## src/rtl/seven_seg_reader.sv

```systemverilog
// seven_seg_reader: stability-filters a multiplexed active-low 7-seg bus, decodes glyphs, assembles hex frames.
// Define SEG_ALT_GLYPH_EN to also accept the alternate 7 (with f) and 9 (without d) glyphs.
module seven_seg_reader #(
   parameter int NUM_DIGITS    = 4,
   parameter int STABLE_CYCLES = 4
) (
   input  logic                    clk,
   input  logic                    rst_n,
   input  logic [6:0]              seg,
   input  logic [2:0]              dig_sel,
   input  logic                    seg_strb,
   output logic [4*NUM_DIGITS-1:0] hex_out,
   output logic                    out_valid,
   output logic                    bad_seg,
   output logic                    seq_err
);
   localparam logic [7:0] ACC_CNT = 8'(STABLE_CYCLES - 1);
   localparam logic [2:0] LAST    = 3'(NUM_DIGITS - 1);
   typedef enum logic {IDLE, FILL} state_t;
   state_t                  state;
   logic [6:0]              sh_seg;
   logic [2:0]              sh_sel;
   logic [7:0]              cnt;
   logic [2:0]              exp_pos;
   logic [4*NUM_DIGITS-1:0] fb, fb_next;
   logic                    match, accept, legal;
   logic [3:0]              nib;
   // cnt=0 means no run in progress, so even an identical sample starts a new run
   assign match  = ({seg, dig_sel} == {sh_seg, sh_sel}) && cnt != 8'd0;
   assign accept = seg_strb && match && cnt == ACC_CNT;
   always_comb begin
      legal = 1'b1;
      nib   = 4'h0;
      case (seg)
         7'b1000000: nib = 4'h0;
         7'b1111001: nib = 4'h1;
         7'b0100100: nib = 4'h2;
         7'b0110000: nib = 4'h3;
         7'b0011001: nib = 4'h4;
         7'b0010010: nib = 4'h5;
         7'b0000010: nib = 4'h6;
         7'b1111000: nib = 4'h7;
         7'b0000000: nib = 4'h8;
         7'b0010000: nib = 4'h9;
         7'b0001000: nib = 4'ha;
         7'b0000011: nib = 4'hb;
         7'b1000110: nib = 4'hc;
         7'b0100001: nib = 4'hd;
         7'b0000110: nib = 4'he;
         7'b0001110: nib = 4'hf;
`ifdef SEG_ALT_GLYPH_EN
         7'b1011000: nib = 4'h7;
         7'b0011000: nib = 4'h9;
`endif
         default:    legal = 1'b0;
      endcase
   end
   always_comb begin
      fb_next = fb;
      for (int i = 0; i < NUM_DIGITS; i++)
         if (exp_pos == 3'(i)) fb_next[4*i +: 4] = nib;
   end
   always_ff @(posedge clk or negedge rst_n) begin
      if (!rst_n) begin
         state     <= IDLE;
         sh_seg    <= '0;
         sh_sel    <= '0;
         cnt       <= '0;
         exp_pos   <= '0;
         fb        <= '0;
         hex_out   <= '0;
         out_valid <= 1'b0;
         bad_seg   <= 1'b0;
         seq_err   <= 1'b0;
      end else begin
         out_valid <= 1'b0;
         bad_seg   <= 1'b0;
         seq_err   <= 1'b0;
         if (!seg_strb) cnt <= '0;
         else if (!match) begin
            sh_seg <= seg;
            sh_sel <= dig_sel;
            cnt    <= 8'd1;
         end else if (cnt != 8'hff) cnt <= cnt + 8'd1;
         if (accept) begin
            if (!legal) begin
               bad_seg <= 1'b1;
               state   <= IDLE;
               exp_pos <= '0;
            end else if (dig_sel == exp_pos) begin
               fb <= fb_next;
               if (exp_pos == LAST) begin
                  hex_out   <= fb_next;
                  out_valid <= 1'b1;
                  state     <= IDLE;
                  exp_pos   <= '0;
               end else begin
                  exp_pos <= exp_pos + 3'd1;
                  state   <= FILL;
               end
            end else if (dig_sel == 3'd0) begin
               fb[3:0] <= nib;
               exp_pos <= 3'd1;
               seq_err <= state == FILL;
               state   <= FILL;
            end else begin
               seq_err <= 1'b1;
               state   <= IDLE;
               exp_pos <= '0;
            end
         end
      end
   end
endmodule

```

## config.mk

```make
export PLATFORM = asap7
export DESIGN_NAME = seven_seg_reader
export DESIGN_NICKNAME = d
export VERILOG_FILES = /design/src/rtl/seven_seg_reader.sv
export SDC_FILE = /design/constraint.sdc
export NUM_CORES = 1
export LEC_CHECK = 0
export BUFFER_PORTS_ARGS = -buffer_cell BUFx2_ASAP7_75t_R
export CORE_UTILIZATION = 25
export CORNER = TC
export CTS_BUF_LIST = BUFx4_ASAP7_75t_R
export CTS_CLUSTER_DIAMETER = 10
export DETAILED_ROUTE_END_ITERATION = 16
export PLACE_DENSITY_LB_ADDON = 0.05
export SYNTH_ARGS = -nofsm -noshare
export SYNTH_HDL_FRONTEND = slang
export SYNTH_SLANG_ARGS = --single-unit
```

## constraint.sdc

```tcl
# times in ps, capacitances in fF
create_clock -name clk -period 770 [get_ports clk]
set_input_delay 38.5 -clock clk [delete_from_list [all_inputs] [get_ports clk]]
set_output_delay 38.5 -clock clk [all_outputs]
set_load 0.5 [all_outputs]
```

==> metrics.cfg, run 1 <==
[floorplanning]
pin_count = 32
initial_core_util_pct = 25.3
core-area_um2 = 198
fp.dieH_um = 16.2
die_w_um = 16.2
fp.dieArea_um2 = 261
rows = 52

[synthesis]
synth_comb_area_leader = compound AO/OA/AOI/OAI gates
synth_area_leader_cell = DFFASRHQNx1
yosys.area.top_type_share_pct = 40.1
synth_top_cells_by_area = DFFASRHQNx1, XOR2x2, OA21x2
async_reset_ff_share_pct = 100
synth-compound-area-share_pct = 24.3
seq_area_frac_synth_pct = 40.1
yosysMostFrequentCell = DFFASRHQNx1
synthXorXnorAreaFrac_pct = 6.40
synthFlopType = DFFASRHQNx1
syn_inst = 339
ys_top_cells_by_count = DFFASRHQNx1, INVx1, OA21x2, AO21x1, XOR2x2
syn_area_per_cell_um2 = 0.148
ys_seq_elements = 53
ys_warn_count = 1
synthAdderAreaFrac_pct = 0
yosysUniqueCellTypes = 38
yosys.area_share.simple_pct = 20.5
synth.cell_area_um2 = 50.1

[place]
io_buffers = 31
placed_area_um2 = 55.1
hpwl_um = 761
gp_congestion = 0.514

[routing]
top_layer_used = M5
drtPass1Iterations = 3
first_iter_violations = 63
vias = 3321
antenna_left = 0
wl_m4_um = 63
vias_per_cell = 6.44
wl_m2_um = 474
wl_per_cell_um = 2.10
drt-total-wl_um = 1090
route.m3.wl_um = 523
drc = 0

[timing]
finalSetupViolations = 0
drv_slew = 0
tightest_slew_ps = 263
fin_crit_sh_pct = 50.2
hold_viol_final = 0
tns_ps = 0
min_period_ps = 387
clock_skew_ps = 4.98
fmax_mhz = 2590
worst_slew_margin_rel_pct = 17.7
rsz0062_at_grt = no

[cells_and_area]
antennaDiodeCount = 0
n_fill_cell = 929
multi_input_area_um2 = 25.6
final_area_um2 = 56.2
fin_util_pct = 28.4
register_area_um2 = 20.1
syn_to_final_growth_pct = 12.2
drive_above_1_share_pct = 29.6
nets = 424

[global_routing]
grt_pass1_wl_um = 1670
grt_max_degree = 54
gr-total-overflow = 0
grt_usage_pct = 5.14
grt_pass1_vias = 3048

[power_and_ir_drop]
irDropWorstVdd_mv = 0.686
total_leakage_power_uw = 0.0399
p_per_area_mw_per_mm2 = 2160

[worst_setup_path]
slowest_delay_ps = 76
ff2ff_setup_slack_ps = 383
critPathKind = reg2reg
reg2regPathDepth = 6
crit_path_start_kind = flip-flop
critPathMostFrequentCell = AND4x1
cp_cell_sequence = AND4x1 > AND5x1 > AND4x1 > NAND2x2 > AOI21x1 > OA21x2
crit_path_end_kind = flip-flop
cp_max_fo = 11
setup.worst_path.start = cnt[7]
critPathArrivalTime_ps = 430
cp_num_cells = 6
critPathTopFamily = simple AND/OR/NAND/NOR gates
crit_buf_inv = 0
slowest_stage = DFFASRHQNx1
r2r_end = hex_out[8]
rr_startpoint = cnt[7]
timing.critical_path.required_ps = 813
crit_end = hex_out[8]

[cts]
cts_made_buffers = 5
ctsHtreeMaxLevel = 2
root_buffer = BUFx4
clkTransAtPathRegs_ps = 31
clock_latency_ps = 61
ctsLongestPathBuffers = 2
clock-sinks = 53
cts_tree = built

[job]
cap_violations = 0

[hold_path]
hold_class = in2reg

[run_status]
status = finished, final reports clean

==> metal layers <==
metal  GRT usage, %  vias up
M1                -     1286
M2             12.2     1912
M3             9.88      103
M4             1.61       20
M5             1.40        0
M6                0        0
M7                0        -
==> metrics by stage <==
stage / std cells / power, µW / setup WS (ps) / hold slack (ps)
after floorplan: 391 / 76.2 / 462 / 17.3
after CTS: 515 / 124 / 379 / 0.447
after detailed placement: 504 / 79.0 / 359 / 57.5
after global placement: 504 / 79.0 / 365 / 57.5
after global routing: 516 / 128 / 368 / 5.02
final: 516 / 122 / 383 / 8.78
==> area by class of cell <==
type	instances	area share, %
tie cells	53	4.13
flip-flops and latches	53	35.8
multi-input cells	223	45.6
inverters	40	3.11
clock buffers	7	1.27
clock inverters	1	0.156
repair buffers	35	4.54
well taps	104	5.40
==> cells in the final DEF (no fill, tap or decap), types with 3 or more instances in the layout <==
cell type	instances
NAND2x1	14
BUFx4	7
BUFx2	35
AND3x1	13
AND5x1	3
AO211x2	9
DFFASRHQNx1	53
OR2x2	5
OAI22x1	5
OR4x1	11
AOI211x1	6
NOR2x1	17
OA21x2	24
AND4x1	15
AO221x1	9
TIEHIx1	53
OA211x2	5
AOI21x1	11
AO21x1	20
OR3x1	11
AO21x2	3
AND2x2	7
XOR2x2	19
INVx1	40
==> state kept, by name, summed over array words and instances, names as in the netlist <==
register / count
bad_seg: 1
cnt: 8
exp_pos: 3
fb: 12
hex_out: 16
out_valid: 1
seq_err: 1
sh_seg: 7
sh_sel: 3
state: 1
==> what timing repair did <==
action | in CTS | in global routing
hold endpoints to repair | 3 | 1
endpoints found under the setup margin | 0 | 0
setup buffers | 0 | 0
hold buffers | 3 | 1
gates resized for setup | 0 | 0
==> report_power, final <==
group | total, µW | switching (µW) | internal (µW)
registers | 55.8 | 1.37 | 54.4
clock network | 44.3 | 27.2 | 17.1
logic | 21.5 | 13.1 | 8.38
total | 122 | 41.7 | 79.9
==> how the worst min path moves through the flow <==
stage | startpoint | cells past startpoint | to
2_1_floorplan | rst_n | 0 | bad_seg
3_3_place_gp | hex_out[2] | 1 | hex_out[2]
3_5_place_dp | hex_out[2] | 1 | hex_out[2]
4_1_cts | dig_sel[0] | 2 | sh_sel[0]
5_1_grt | seg[0] | 2 | sh_seg[0]
6_report | seg[0] | 2 | sh_seg[0]
==> cells by family after synthesis <==
| kind of cell | Yosys count |
|---|---|
| and+or+nand+nor | 106 |
| AOI/OAI and AO/OA | 97 |
| buffers and inverters | 62 |
| DFF | 53 |
| xor gates and xnor gates | 20 |
| other | 1 |
Note: power is estimated with default switching activity, not from simulation.
==> run 2: changes to the inputs <==
clock period = 350 ps   (was 770 ps; I/O delays follow)
==> metrics.cfg, run 2 (synthesized netlist as in run 1, its figures left out) <==
[cells_and_area]
nets = 452  ; +6.6%
final_cell_mix = DFFASRHQNx1, TIEHIx1, BUFx2, INVx1, OA21x2
top_regs = hex_out (16), fb (12), cnt (8)
drive_above_1_share_pct = 33.8  ; +4.2 points
regMostFlops = hex_out
largest_reg_flops = 16  ; unchanged
n_fill_cell = 955  ; +2.8%
antennaDiodeCount = 0  ; unchanged
syn_to_final_growth_pct = 16.4
final_area_um2 = 58.3  ; +3.8%

[worst_setup_path]
timing.critical_path.required_ps = 392  ; -421 ps
slowest_stage = DFFASRHQNx1
critPathArrivalTime_ps = 372  ; -58 ps
crit_path_end_kind = flip-flop
critPathKind = reg2reg
crit_path_start_kind = flip-flop
rr_startpoint = cnt[3]
cp_max_fo = 5  ; -6
cp_cell_sequence = AND4x1 > AND5x1 > AND4x1 > BUFx3 > NAND2x1 > AO21x2 > AOI21x1
critPathTopFamily = simple AND/OR/NAND/NOR gates
critPathMostFrequentCell = AND4x1
slowest_delay_ps = 68  ; -8 ps
crit_buf_inv = 1  ; +1
setup.worst_path.start = cnt[3]

[global_routing]
grt_pass1_vias = 3249  ; +6.6%
grt_pass1_wl_um = 1730  ; +3.7%
grt_max_degree = 45  ; -17%
gr-total-overflow = 0  ; unchanged
grt_usage_pct = 5.23  ; +0.085 points

[cts]
cts_tree = built
clkTransAtPathRegs_ps = 28  ; -3 ps
ctsLongestPathBuffers = 2  ; unchanged
post_cts_resize_count = 0  ; unchanged
cts_made_buffers = 5  ; unchanged
clock_latency_ps = 60  ; about the same
ctsHtreeMaxLevel = 2  ; unchanged
clock-sinks = 53  ; unchanged
root_buffer = BUFx4

[power_and_ir_drop]
power.total_uw = 256  ; +110%
total_leakage_power_uw = 0.0435  ; +9.0%
p_per_area_mw_per_mm2 = 4390  ; +100%
irDropWorstVdd_mv = 1.40  ; +100%

[routing]
vias_per_cell = 6.43  ; -0.15%
antenna_left = 0  ; unchanged
vias = 3483  ; +4.9%
wl_per_cell_um = 2.02  ; -3.9%
drt-total-wl_um = 1100  ; +0.92%
drc = 0  ; unchanged
first_iter_violations = 77  ; +22%
drtPass1Iterations = 3  ; unchanged

[floorplanning]
rows = 52  ; unchanged
fp.dieArea_um2 = 261  ; unchanged
pin_count = 32  ; unchanged
die_w_um = 16.2  ; unchanged
core-area_um2 = 198  ; unchanged
fp.dieH_um = 16.2  ; unchanged
initial_core_util_pct = 25.3  ; unchanged

[timing]
tightest_slew_ps = 142  ; -121 ps
tns_ps = 0  ; unchanged
drv_slew = 0  ; unchanged
clock_skew_ps = 4.59  ; -0.388 ps
rsz0062_at_grt = no
whs_ps = 1.97  ; -6.81 ps
finalSetupViolations = 0  ; unchanged
fin_crit_sh_pct = 94.4  ; +44 points
hold_viol_final = 0  ; unchanged
fmax_mhz = 3030  ; +17%
min_period_ps = 330  ; -56.4 ps
worst_slew_margin_rel_pct = 55.5  ; +38 points

[run_status]
status = finished, final reports clean

[hold_path]
min-delay-start = dig_sel[1]
hold_class = in2reg

[job]
cap_violations = 0  ; unchanged

[place]
placed_area_um2 = 56.2  ; +2.0%
io_buffers = 31  ; unchanged
gp_congestion = 0.515  ; +0.18%
hpwl_um = 779  ; +2.5%

-- run 2: cell type report --
class	count	area (µm²)	area share, %
multi-input combinational	223	25.6	44.0
tie	53	2.32	3.98
clock buffer	5	0.510	0.875
clock inverter	1	0.0583	0.100
inverter	40	1.75	3.00
tap	104	3.03	5.20
timing repair buffer	63	4.90	8.40
sequential	53	20.1	34.5
-- run 2: where the power goes --
part / leakage (µW) / total, µW / switching [µW] / internal, µW
registers: 0.00854 / 123 / 2.76 / 120
logic: 0.0343 / 51.3 / 30.0 / 21.3
clock network: 0.000648 / 82.1 / 55.0 / 27.0
-- run 2: layer usage --
layer  vias up  global-route usage [%]  routed length (µm)
M2        2034                    12.6                 487
M7           -                       0                   0
M3          87                    10.0                 530
M5           0                    1.30                  21
M4          22                    1.60                  55
M6           0                       0                   0
M1        1340                       -                   -
-- run 2: path summary, 6_finish.rpt --
path | endpoint | slack, ps | cells after the start
worst min-delay path | sh_sel[1] | 2 | 3
min in group asynchronous | hex_out[12] | 15 | 5
worst max-delay path | fb[0] | 20 | 7
max in group asynchronous | sh_sel[1] | 273 | 5
worst max register to register | fb[0] | 20 | 7
worst min register to register | hex_out[6] | 56 | 1
-- run 2: repair_timing --
item	in CTS	in global routing
hold buffers	19	0
hold endpoints to repair	20	0
setup endpoints to repair	0	7
setup buffers	0	1
-- run 2: through the flow --
stage               worst slack [ps]  utilization [%]  cells
floorplan                       42.2                -    391
global placement                19.3             28.4    516
detailed placement              14.9             28.4    516
CTS                             10.3             29.4    541
global route                    6.60             29.5    542
finish                          19.8             29.5    542
-- run 2: tightest hold or removal path: cells and delay by family --
| kind | cells | cell delay (ps) |
|---|---|---|
| compound gates | 1 | 23 |
| buf+inv | 2 | 38 |
